<file path="src/rtl/stopwatch_ctrl_pkg.sv">
// stopwatch_ctrl_pkg: shared state encoding, command bundle and default timing
// constants for the stopwatch button front-end.
package stopwatch_ctrl_pkg;

   // Mode FSM encoding; state_o exposes these values directly.
   typedef enum logic [2:0] {
      ST_INIT    = 3'd0,
      ST_IDLE    = 3'd1,
      ST_RUNNING = 3'd2,
      ST_LAP     = 3'd3,
      ST_STOPPED = 3'd4
   } sw_state_e;

   // One-cycle command pulses toward the stopwatch core.
   typedef struct packed {
      logic start;
      logic stop;
      logic split;
      logic zero;
   } cmd_t;

   // 10 ms debounce and 2 s long-press at 50 MHz.
   localparam int DEF_DEBOUNCE_CYCLES = 500000;
   localparam int DEF_LONG_CYCLES     = 100000000;

endpackage

</file>
<file path="src/rtl/btn_debounce.sv">
// btn_debounce: 2-FF synchroniser, stability counter and press-edge detect for
// one raw push-button. A level change is accepted only after the synchronised
// sample has differed from the accepted level, without changing, for
// DEBOUNCE_CYCLES counter steps; press is the one-cycle rising edge of that
// accepted level.
module btn_debounce
   import stopwatch_ctrl_pkg::*;
#(
   parameter int DEBOUNCE_CYCLES = DEF_DEBOUNCE_CYCLES
) (
   input  logic clk,
   input  logic rst_n,
   input  logic raw,
   output logic level,
   output logic press
);

   localparam int CW = $clog2(DEBOUNCE_CYCLES + 1);
   localparam logic [CW-1:0] CNT_LAST = CW'(DEBOUNCE_CYCLES - 1);

   logic          meta;
   logic          sync;
   logic          sync_q;
   logic          level_q;
   logic [CW-1:0] cnt;

   // synchroniser, previous-sample copy and edge-detect history
   always_ff @(posedge clk) begin
      if (!rst_n) begin
         meta    <= 1'b0;
         sync    <= 1'b0;
         sync_q  <= 1'b0;
         level_q <= 1'b0;
      end else begin
         meta    <= raw;
         sync    <= meta;
         sync_q  <= sync;
         level_q <= level;
      end
   end

   // stability counter: restart on agreement or on any bounce, accept on expiry
   always_ff @(posedge clk) begin
      if (!rst_n) begin
         cnt   <= '0;
         level <= 1'b0;
      end else if ((sync == level) || (sync != sync_q)) begin
         cnt <= '0;
      end else if (cnt == CNT_LAST) begin
         cnt   <= '0;
         level <= sync;
      end else begin
         cnt <= cnt + CW'(1);
      end
   end

   // release is deliberately silent; only the rising edge is an event
   assign press = level & ~level_q;

endmodule

</file>
<file path="src/rtl/stopwatch_ctrl.sv">
// stopwatch_ctrl: two-button front-end for the BCD stopwatch core.
// Button A = start/stop, button B = lap/zero. Each button is debounced, and
// a mode FSM turns press events into registered one-cycle command pulses.
// Optional feature macro: LONG_PRESS_EN (holding B for LONG_CYCLES forces a
// return to IDLE with a zero pulse, the "hard reset" gesture).
module stopwatch_ctrl
   import stopwatch_ctrl_pkg::*;
#(
   parameter int DEBOUNCE_CYCLES = DEF_DEBOUNCE_CYCLES,
   parameter int LONG_CYCLES     = DEF_LONG_CYCLES
) (
   input  logic       clk,
   input  logic       rst_n,
   input  logic       btn_a,
   input  logic       btn_b,
   output logic       start,
   output logic       stop,
   output logic       split,
   output logic       zero,
   output logic       lap_active,
   output logic [2:0] state_o
);

   sw_state_e state;
   sw_state_e state_nx;
   cmd_t      cmd;
   cmd_t      cmd_nx;
   logic      level_a;
   logic      level_b;
   logic      press_a;
   logic      press_b;
   logic      long_evt;
   logic      unused_level;

   btn_debounce #(.DEBOUNCE_CYCLES(DEBOUNCE_CYCLES)) u_dbn_a (
      .clk   (clk),
      .rst_n (rst_n),
      .raw   (btn_a),
      .level (level_a),
      .press (press_a)
   );

   btn_debounce #(.DEBOUNCE_CYCLES(DEBOUNCE_CYCLES)) u_dbn_b (
      .clk   (clk),
      .rst_n (rst_n),
      .raw   (btn_b),
      .level (level_b),
      .press (press_b)
   );

`ifdef LONG_PRESS_EN
   localparam int HOLD_W = $clog2(LONG_CYCLES + 1);
   localparam logic [HOLD_W-1:0] HOLD_MAX  = HOLD_W'(LONG_CYCLES);
   localparam logic [HOLD_W-1:0] HOLD_FIRE = HOLD_W'(LONG_CYCLES - 1);

   logic [HOLD_W-1:0] hold_cnt;

   // hold counter: runs while debounced B is high, saturates so a hold fires once
   always_ff @(posedge clk) begin
      if (!rst_n || !level_b) begin
         hold_cnt <= '0;
      end else if (hold_cnt != HOLD_MAX) begin
         hold_cnt <= hold_cnt + HOLD_W'(1);
      end
   end

   // fires in the cycle the counter steps onto LONG_CYCLES
   assign long_evt     = level_b && (hold_cnt == HOLD_FIRE);
   assign unused_level = level_a;
`else
   // the hold length has no consumer without the long-press gesture
   localparam int UNUSED_LONG_CYCLES = LONG_CYCLES;
   assign long_evt     = 1'b0;
   assign unused_level = level_a ^ level_b;
`endif

   // next-state and command decode; A has priority, a coincident B is dropped
   always_comb begin
      state_nx = state;
      cmd_nx   = '0;
      case (state)
         ST_INIT: begin
            state_nx    = ST_IDLE;
            cmd_nx.zero = 1'b1;
         end
         ST_IDLE: begin
            if (press_a) begin
               state_nx     = ST_RUNNING;
               cmd_nx.start = 1'b1;
            end else if (press_b) begin
               cmd_nx.zero = 1'b1;
            end
         end
         ST_RUNNING: begin
            if (press_a) begin
               state_nx    = ST_STOPPED;
               cmd_nx.stop = 1'b1;
            end else if (press_b) begin
               state_nx     = ST_LAP;
               cmd_nx.split = 1'b1;
            end
         end
         ST_LAP: begin
            if (press_a) begin
               // halt and unfreeze the display in one step
               state_nx     = ST_STOPPED;
               cmd_nx.stop  = 1'b1;
               cmd_nx.split = 1'b1;
            end else if (press_b) begin
               state_nx     = ST_RUNNING;
               cmd_nx.split = 1'b1;
            end
         end
         ST_STOPPED: begin
            if (press_a) begin
               state_nx     = ST_RUNNING;
               cmd_nx.start = 1'b1;
            end else if (press_b) begin
               state_nx    = ST_IDLE;
               cmd_nx.zero = 1'b1;
            end
         end
         default: state_nx = ST_INIT;
      endcase
      // long hold overrides everything once past INIT
      if (long_evt && (state != ST_INIT)) begin
         state_nx     = ST_IDLE;
         cmd_nx       = '0;
         cmd_nx.zero  = 1'b1;
         cmd_nx.stop  = (state == ST_RUNNING) || (state == ST_LAP);
         cmd_nx.split = (state == ST_LAP);
      end
   end

   // state, command pulses and lap flag all register on the same edge
   always_ff @(posedge clk) begin
      if (!rst_n) begin
         state      <= ST_INIT;
         cmd        <= '0;
         lap_active <= 1'b0;
      end else begin
         state      <= state_nx;
         cmd        <= cmd_nx;
         lap_active <= (state_nx == ST_LAP);
      end
   end

   assign start   = cmd.start;
   assign stop    = cmd.stop;
   assign split   = cmd.split;
   assign zero    = cmd.zero;
   assign state_o = state;

endmodule

</file>
<file path="config.mk">
export PLATFORM = asap7
export DESIGN_NAME = stopwatch_ctrl
export DESIGN_NICKNAME = d
export VERILOG_FILES = /design/src/rtl/stopwatch_ctrl_pkg.sv /design/src/rtl/btn_debounce.sv /design/src/rtl/stopwatch_ctrl.sv
export SDC_FILE = /design/constraint.sdc
export NUM_CORES = 1
export LEC_CHECK = 0
export BUFFER_PORTS_ARGS = -buffer_cell BUFx4_ASAP7_75t_R
export CORE_MARGIN = 1
export CORE_UTILIZATION = 58
export CORNER = TC
export DETAILED_ROUTE_END_ITERATION = 7
export PLACE_DENSITY = 0.89
export SETUP_SLACK_MARGIN = 2.0
export SKIP_CTS_REPAIR_TIMING = 1
export SYNTH_ARGS = -nofsm -noshare
export SYNTH_HDL_FRONTEND = slang
export SYNTH_SLANG_ARGS = --single-unit
export TNS_END_PERCENT = 5
</file>
<file path="constraint.sdc">
# times in ps, capacitances in fF
create_clock -name clk -period 450 [get_ports clk]
set_clock_uncertainty 10 [all_clocks]
set_input_delay 0 -clock clk [delete_from_list [all_inputs] [get_ports clk]]
set_output_delay 0 -clock clk [all_outputs]
set_load 0.5 [all_outputs]
</file>
==> summary.txt, run 1 <==
Outcome
  – Status: finished clean

Cells and area
  – Layout fillers: between 200 and 300
  – Share of cells above drive strength 1: a little under a third
  – Commonest cells after routing, fill and taps aside: DFFHQNx1 (56), AND3x1 (36), INVx1 (28)
  – Area delta synth->final: 10.77%
  – Commonest non-fill, non-tap cell in the layout: DFFHQNx1
  – Antenna cell count: 0
  – Final instance area: 38.68 µm²
  – Final nets: around 290

Clock tree
  – Clock sinks: 56
  – Skew-Pair Late Insertion Delay: 60 ps
  – Num CTS Buffers: 5
  – CTS tree: built
  – CTS max path bufs: 2
  – Clk pin slew, worst setup/hold paths: ~48 ps
  – CTS Root Cell: BUFx2
  – H-tree depth: 2

Timing
  – Slew @ Worst Pin: approximately 69 ps
  – RSZ-0062 raised after global routing: no
  – Final worst slack: between 100 and 150 ps
  – FMAX: roughly 2900 MHz
  – Max-slew violations: 0
  – Final count of hold timing violations: 0
  – Final min period: about 340 ps
  – Worst slew margin: 78.33%
  – Setup-failing EPs final: 0
  – Setup TNS Final: 0 ps
  – Final Cycle Share: roughly three quarters

Critical path
  – CP max stage cell: DFFHQNx1
  – Worst Path Buf+Inv: 0
  – Critical Path RT: ~500 ps
  – CP Depth: 5
  – CP endpoint kind: flip-flop
  – FF-to-FF path depth: 5
  – Most used cell, CP: OR5x1
  – Critical path cell sequence: OR5x1 > OR5x1 > OR5x1 > AND2x4 > AND3x2
  – Critical Path AT: between 300 and 400 ps
  – Crit-path leading delay family: simple AND/OR/NAND/NOR gates
  – Top fanout value on the critical path: 12
  – Setup crit start kind: flip-flop
  – Slowest stage delay, CP: 76 ps
  – Critical path class: reg -> reg

Die
  – DIE WIDTH: 9.759 µm
  – Die area: around 95 µm²
  – IO Pins: 12
  – Initial Util: around three fifths
  – Die Span Y: roughly 9.8 µm
  – CORE AREA: just under 60 µm²
  – Row cnt: 28

Worst hold path
  – Hold Crit Depth: 5
  – Hold Path Class: in -> reg

GRT
  – Global route overflow: 0
  – Gr usage total: about 6%
  – Largest net degree at the start of global routing: 17
  – Global-route wire length before repair: approximately 800 µm
  – Vias in the first global route: between 2000 and 2500

Yosys
  – Cell Area, Synth: about 35 µm²
  – Register area share after synthesis: a little under half
  – Yosys reg bits: 56
  – Synth Flop Type: DFFHQNx1
  – Syn avg cell area: 0.1343 µm²
  – Synth unique cells: 26
  – Mapped Cells: 260
  – Top cells by area, synth: DFFHQNx1 (47%), AND3x1 (9.0%), NAND2x1 (5.8%)
  – Yosys warns: 1
  – Share of the synthesized area in the top cell type: a little under half
  – Net Count, Synth: approximately 260
  – Ys async rst share: 0%
  – Largest area contributor in the netlist: DFFHQNx1

Power and ir drop
  – Peak VDD IR: about 1.7 mV
  – Pwr per Cell Area: approximately 6000 mW/mm²
  – P_leak: 35.48 nW

Route
  – Routed len/inst: ~1.4 µm
  – Initial drt markers: 35
  – DR vias/cell: approximately 6.5
  – DRC: 0
  – Post-DRT Antenna Nets: 0
  – Vias: 2186
  – Routed WL: slightly below 500 µm
  – DRT Pass-1 Iters: 3

Place
  – Placed standard-cell area: 36.92 µm²
  – Place WS: 114.3 ps
  – I/O Buffers: 11
  – HPWL after detailed placement: 329.7 µm
  – Gpl congestion: 0.5222

Flow run
  – Max cap viols: 0
## registers in the layout, indices dropped and copies added, names as in the netlist
register	count
u_dbn_a.sync_q	1
zero	1
stop	1
u_dbn_b.level	1
u_dbn_a.level_q	1
u_dbn_b.cnt	19
state_o	3
start	1
u_dbn_a.cnt	19
u_dbn_b.meta	1
u_dbn_b.sync_q	1
split	1
u_dbn_a.meta	1
u_dbn_a.sync	1
lap_active	1
u_dbn_b.level_q	1
u_dbn_b.sync	1
u_dbn_a.level	1
## kinds of logic after synthesis
kind of cell / share of synthesized area [%]
AND/OR/NAND/NOR: 35.74
buffers and inverters: 5.678
XOR/XNOR: 5.052
flip-flops: 46.76
adder cells (fa/ha/maj): 0.3758
AO/OA/AOI/OAI: 6.388
## layout make-up
type / count / area, µm² / share of cell area (%)
tap: 56 / 1.633 / 4.222
sequential: 56 / 16.33 / 42.22
clock buffer: 8 / 0.8894 / 2.299
timing repair buffer: 23 / 1.997 / 5.164
inverter: 28 / 1.225 / 3.166
multi-input combinational: 167 / 16.61 / 42.93
## worst reg2reg max path, stage by stage, from the launching register on
cell and delay (ps):
DFFHQNx1 76, OR5x1 67, OR5x1 52, OR5x1 73, AND2x4 44, AND3x2 21
## path summary, 6_finish.rpt
check / start / endpoint / slack (ps)
worst max-delay path: u_dbn_a.cnt[0]$_SDFF_PP0_ / u_dbn_a.cnt[15]$_SDFF_PP0_ / 109
worst min-delay path: rst_n / u_dbn_b.cnt[2]$_SDFF_PP0_ / 10
worst max register to register: u_dbn_a.cnt[0]$_SDFF_PP0_ / u_dbn_a.cnt[15]$_SDFF_PP0_ / 109
worst min register to register: u_dbn_a.meta$_SDFF_PN0_ / u_dbn_a.sync$_SDFF_PN0_ / 39
## per-layer routing
metal  global-route usage, %  up-vias  wire length [µm]
M6                         0        0                 0
M2                     13.74     1177               196
M7                         0        -                 0
M3                     11.84       72               250
M4                     2.109       18                27
M1                         -      919                 -
M5                     2.243        0                15
## through the flow
step                      utilization [%]  instances  hold WS [ps]  total power (W)
after global placement              63.24        318         20.46        0.0001585
after detailed placement            63.24        318         20.96        0.0001586
after global routing                66.26        338         8.127        0.0002374
after floorplan                         -        260        -4.997        0.0001572
final                               66.26        338         10.46        0.0002323
after CTS                           64.76        326        -52.59        0.0002310
## Yosys cell counts, drive strengths merged, types with 4 or more instances
library cell and n:
DFFHQN 56, BUF 9, OA21 6, XNOR2 5, OR3 18, AND3 45
OR4 10, INV 28, OAI21 7, NAND2 23, XOR2 6, AO21 4
NOR2 4, OR5 8, AND2 16, OR2 9
## report_power, final
group,internal [W],leakage [nW],switching (W)
registers,0.000146,12.3,0.000000819
clock network,0.0000340,1.09,0.0000448
logic,0.00000396,22.1,0.00000241
No activity file was read; power rests on OpenSTA's default activity.
==> run 2, diff against run 1 <==
==> constraint.sdc (replaced) <==
# times in ps, capacitances in fF
create_clock -name clk -period 325 [get_ports clk]
set_clock_uncertainty 10 [all_clocks]
set_input_delay 0 -clock clk [delete_from_list [all_inputs] [get_ports clk]]
set_output_delay 0 -clock clk [all_outputs]
set_load 0.5 [all_outputs]
==> summary.txt, run 2 (synthesis results as in run 1) <==
Outcome
  – Status: finished clean

GRT
  – Global-route wire length before repair: 828 µm
  – Vias in the first global route: 2028
  – Grt M4 use: approximately 2.2%
  – Gr usage total: 6.429%
  – GR Layer Usage M3: 12.88%
  – Gr busiest metal: M2
  – Global route overflow: 0
  – Largest net degree at the start of global routing: 17
  – Routing usage on M2: between 10% and 20%

Power and ir drop
  – Sw Share: 20.50%
  – Sequential power share: slightly above 60%
  – Internal: between 0.0002 and 0.0003 W
  – Peak VDD IR: approximately 2.5 mV
  – Tot Pwr: between 0.0003 and 0.0004 W
  – Sw power: roughly 0.000068 W
  – Pwr per Cell Area: roughly 8400 mW/mm²
  – Logic pwr share: about 2.7%
  – Clk network pwr share: ~36%
  – P_leak: roughly 37 nW

Die
  – Initial Util: between 50% and 60%
  – CORE AREA: 58.38 µm²
  – Row cnt: 28
  – Die area: roughly 95 µm²
  – IO Pins: 12
  – Die Span Y: about 10 µm
  – DIE WIDTH: just under 10 µm

Timing
  – Max-slew violations: 0
  – Worst slew margin: about four fifths
  – Setup TNS Final: 0 ps
  – Setup-failing EPs final: 0
  – Slew @ Worst Pin: between 60 and 70 ps
  – FMAX: between 3000 and 4000 MHz
  – Final count of hold timing violations: 0
  – RSZ-0062 raised after global routing: no
  – Final min period: 303.0 ps
  – Final Cycle Share: around 93%

Cells and area
  – Antenna cell count: 0
  – Area delta synth->final: 12.82%
  – Multi-input logic area: 16.61 µm²
  – Register Area: roughly 16 µm²
  – Commonest cells after routing, fill and taps aside: DFFHQNx1 (56), AND3x1 (36), INVx1 (28)
  – Commonest non-fill, non-tap cell in the layout: DFFHQNx1
  – Share of cells above drive strength 1: a little under a third
  – Layout fillers: 273
  – Final nets: just under 300

Clock tree
  – H-tree depth: 2
  – CTS tree: built
  – CTS Root Cell: BUFx2
  – CTS max path bufs: 2
  – Num CTS Buffers: 5
  – Skew-Pair Late Insertion Delay: ~60 ps
  – Clock sinks: 56
  – Clk pin slew, worst setup/hold paths: about 50 ps

Critical path
  – Setup crit start kind: flip-flop
  – Top fanout value on the critical path: 8
  – Critical Path AT: between 300 and 400 ps
  – CP endpoint kind: flip-flop
  – Critical Path RT: between 300 and 400 ps
  – Most used cell, CP: OR5x1
  – Critical path class: reg -> reg
  – Worst Path Buf+Inv: 0
  – CP max stage cell: DFFHQNx1
  – Slowest stage delay, CP: 70 ps
  – Critical path cell sequence: OR5x1 > OR4x1 > OR5x1 > NAND2x1 > AND3x2
  – Crit-path leading delay family: simple AND/OR/NAND/NOR gates

Route
  – Routed WL: ~530 µm
  – Initial drt markers: 28
  – Post-DRT Antenna Nets: 0
  – DRC: 0
  – DR vias/cell: about 6.6
  – Vias: 2277
  – DRT Pass-1 Iters: 2
  – Routed len/inst: about 1.5 µm

Place
  – Gpl congestion: approximately 0.5
  – I/O Buffers: 11
  – HPWL after detailed placement: between 300 and 400 µm

Worst hold path
  – Hold Path Class: in -> reg

Flow run
  – Max cap viols: 0
run 2: worst reg2reg max path, delay by kind of cell (launching register included):
kind	cells	stage delay, ps
DFF	1	70
and+or+nand+nor	5	218
run 2: power groups by stage:
stage | sequential [W] | clock, W | combinational, W
6_report | 0.000204 | 0.000118 | 0.00000878
4_1_cts | 0.000204 | 0.000118 | 0.00000637
3_3_place_gp | 0.000213 | 0 | 0.00000623
2_1_floorplan | 0.000213 | 0 | 0.00000482
3_5_place_dp | 0.000213 | 0 | 0.00000635
5_1_grt | 0.000204 | 0.000124 | 0.00000905
run 2: path summary, 6_finish.rpt:
path                              from                    endpoint  slack [ps]  cells after the start
min                              rst_n  u_dbn_a.cnt[10]$_SDFF_PP0_          12                      5
max          u_dbn_a.cnt[2]$_SDFF_PP0_  u_dbn_a.cnt[16]$_SDFF_PP0_          22                      5
max reg2reg  u_dbn_a.cnt[2]$_SDFF_PP0_  u_dbn_a.cnt[16]$_SDFF_PP0_          22                      5
min reg2reg    u_dbn_b.meta$_SDFF_PN0_     u_dbn_b.sync$_SDFF_PN0_          39                      1
run 2: cell type report:
type                       instances  area share [%]
sequential                        56           41.45
inverter                          28           3.109
clock buffer                       8           2.517
multi-input combinational        167           42.15
tap                               56           4.145
timing repair buffer              30           6.625
run 2: through the flow:
| step | instance area [µm²] | hold WS (ps) | cells | worst slack [ps] | util [%] |
|---|---|---|---|---|---|
| after global routing | 39.40 | 7.271 | 345 | 13.69 | 67.48 |
| after global placement | 37.53 | 20.50 | 325 | 27.27 | 64.29 |
| after detailed placement | 37.53 | 20.65 | 325 | 21.78 | 64.29 |
| after CTS | 38.52 | -52.75 | 333 | 22.29 | 65.98 |
| final | 39.40 | 12.08 | 345 | 21.99 | 67.48 |
| after floorplan | 34.92 | -4.997 | 260 | 1.057 | - |
run 2: per-layer routing:
layer,wire length (µm),vias up
M7,0,-
M6,0,0
M5,11,0
M4,34,13
M3,278,87
M2,209,1244
M1,-,933
==> run 3, diff against run 2 <==
--- a/config.mk
+++ b/config.mk
@@ -5,12 +5,13 @@
 export SDC_FILE = /design/constraint.sdc
 export NUM_CORES = 1
 export LEC_CHECK = 0
+export ABC_CLOCK_PERIOD_IN_PS = 245
 export BUFFER_PORTS_ARGS = -buffer_cell BUFx4_ASAP7_75t_R
 export CORE_MARGIN = 1
-export CORE_UTILIZATION = 58
+export CORE_UTILIZATION = 54
 export CORNER = TC
 export DETAILED_ROUTE_END_ITERATION = 7
-export PLACE_DENSITY = 0.89
+export PLACE_DENSITY = 0.87
 export SETUP_SLACK_MARGIN = 2.0
 export SKIP_CTS_REPAIR_TIMING = 1
 export SYNTH_ARGS = -nofsm -noshare
==> constraint.sdc (replaced) <==
# times in ps, capacitances in fF
create_clock -name clk -period 245 [get_ports clk]
set_clock_uncertainty 10 [all_clocks]
set_input_delay 0 -clock clk [delete_from_list [all_inputs] [get_ports clk]]
set_output_delay 0 -clock clk [all_outputs]
set_load 0.5 [all_outputs]
==> summary.txt, run 3 (synthesis results as in run 1) <==
Timing
  – Final count of hold timing violations: 0
  – Slew @ Worst Pin: around 65 ps
  – WHS: around 15 ps
  – RSZ-0062 raised after global routing: yes
  – Max-slew violations: 0
  – Final min period: 292.8 ps
  – Final worst slack: -47.84 ps
  – Final Cycle Share: 119.5%
  – Worst slew margin: between 70 and 80%
  – Setup-failing EPs final: 33
  – FMAX: between 3000 and 4000 MHz

Power and ir drop
  – Peak VDD IR: about 3.2 mV
  – Tot Pwr: just over 0.0004 W
  – Pwr per Cell Area: approximately 9200 mW/mm²
  – P_leak: just under 50 nW

Route
  – Initial drt markers: 55
  – Routed WL: 590 µm
  – DR vias/cell: 6.073
  – Vias: 2429
  – DRC: 0
  – DRT Pass-1 Iters: 4
  – Post-DRT Antenna Nets: 0
  – Routed len/inst: around 1.5 µm

Cells and area
  – Commonest cells after routing, fill and taps aside: DFFHQNx1 (56), BUFx3 (55), AND3x1 (36)
  – Commonest non-fill, non-tap cell in the layout: DFFHQNx1
  – Non-filler instance count after layout: 400
  – Antenna cell count: 0
  – Final nets: between 300 and 400
  – Share of cells above drive strength 1: 42.69%
  – Multi-input logic area: 16.68 µm²
  – Area delta synth->final: 26.51%
  – Layout fillers: 248
  – Final instance area: roughly 44 µm²
  – Register Area: approximately 16 µm²
  – Final Util: between 70% and 80%

Die
  – CORE AREA: roughly 63 µm²
  – IO Pins: 12
  – Die Span Y: roughly 10 µm
  – Initial Util: roughly 56%
  – Row cnt: 29
  – Die area: ~100 µm²
  – DIE WIDTH: 10.04 µm

Clock tree
  – CTS max path bufs: 2
  – CTS Root Cell: BUFx2
  – CTS tree: built
  – Clk pin slew, worst setup/hold paths: around 46 ps
  – Clock sinks: 56
  – Num CTS Buffers: 5
  – Skew-Pair Late Insertion Delay: about 60 ps
  – H-tree depth: 2

Place
  – Gpl congestion: between 0.5 and 0.6
  – I/O Buffers: 11
  – Post-Place Cells: around 370
  – Placed standard-cell area: around 42 µm²
  – HPWL after detailed placement: about 420 µm

Critical path
  – R2R Setup Slk: -48 ps
  – CP endpoint kind: flip-flop
  – Slowest stage delay, CP: 61 ps
  – Critical Path AT: 332 ps
  – Worst Path Buf+Inv: 0
  – Critical path class: reg -> reg
  – Worst r2r src: u_dbn_a.cnt[4]$_SDFF_PP0_
  – Critical path cell sequence: OR5x1 > OR4x2 > OR5x1 > NAND2x1 > AND3x2
  – Critical R2R Capture: u_dbn_a.cnt[16]$_SDFF_PP0_
  – Crit-path leading delay family: simple AND/OR/NAND/NOR gates
  – Top fanout value on the critical path: 8
  – FF-to-FF path depth: 5
  – Setup crit start kind: flip-flop
  – Most used cell, CP: OR5x1
  – Critical Path RT: approximately 280 ps
  – CP max stage cell: DFFHQNx1

GRT
  – Vias in the first global route: ~2300
  – Gr usage total: slightly above 7%
  – Global-route wire length before repair: 922 µm
  – Global route overflow: 0
  – Largest net degree at the start of global routing: 17

Outcome
  – Status: finished, violations left
  – Failing checks: negative setup slack

Worst hold path
  – Sink of the worst hold path: u_dbn_a.level$_SDFFE_PN0P_
  – Hold Crit Depth: 5
  – Hold Path Origin: rst_n
  – Hold Path Class: in -> reg

Flow run
  – Max cap viols: 0
## run 3: final cells by class
type / instances / share of cell area, %
Clock buffer: 7 / 1.452
Inverter: 28 / 2.772
Tap cell: 58 / 3.828
Multi-Input combinational cell: 167 / 37.76
Clock inverter: 1 / 0.1650
Timing Repair Buffer: 83 / 17.06
Sequential cell: 56 / 36.96
## run 3: how the worst max path moves through the flow
stage / start / cells after the start / endpoint / slack [ps]
2_1_floorplan: u_dbn_a.cnt[0]$_SDFF_PP0_ / 8 / u_dbn_a.cnt[18]$_SDFF_PP0_ / -79
3_3_place_gp: u_dbn_a.cnt[0]$_SDFF_PP0_ / 5 / u_dbn_a.cnt[16]$_SDFF_PP0_ / -47
6_report: u_dbn_a.cnt[4]$_SDFF_PP0_ / 5 / u_dbn_a.cnt[16]$_SDFF_PP0_ / -48
4_1_cts: u_dbn_a.cnt[0]$_SDFF_PP0_ / 5 / u_dbn_a.cnt[16]$_SDFF_PP0_ / -54
5_1_grt: u_dbn_a.cnt[4]$_SDFF_PP0_ / 5 / u_dbn_a.cnt[16]$_SDFF_PP0_ / -53
3_5_place_dp: u_dbn_a.cnt[0]$_SDFF_PP0_ / 5 / u_dbn_a.cnt[16]$_SDFF_PP0_ / -52
## run 3: through the flow
stage                     TNS [ps]  setup WS (ps)
after floorplan              -1567         -78.94
after global placement      -973.2         -46.68
after detailed placement     -1083         -51.88
after CTS                    -1169         -53.80
after global routing         -1220         -52.64
final                        -1010         -47.84
## run 3: routing by layer
metal / global-route usage (%) / wire [µm] / up-vias
M1: - / - / 1039
M2: 14.41 / 228 / 1282
M3: 15.15 / 303 / 93
M4: 1.959 / 38 / 15
M5: 2.553 / 19 / 0
M6: 0 / 0 / 0
M7: 0 / 0 / -
## run 3: power by group
| group | leakage (nW) | total [W] | internal, W | switching [W] |
|---|---|---|---|---|
| combinational | 35.8 | 0.0000119 | 0.00000737 | 0.00000449 |
| sequential | 12.3 | 0.000270 | 0.000269 | 0.00000144 |
| clock | 0.793 | 0.000126 | 0.0000438 | 0.0000824 |
## run 3: worst min-delay path: stages
cell and delay (ps):
BUFx2 15, BUFx2 17, BUFx4 27, OA31x2 25
AO21x1 19
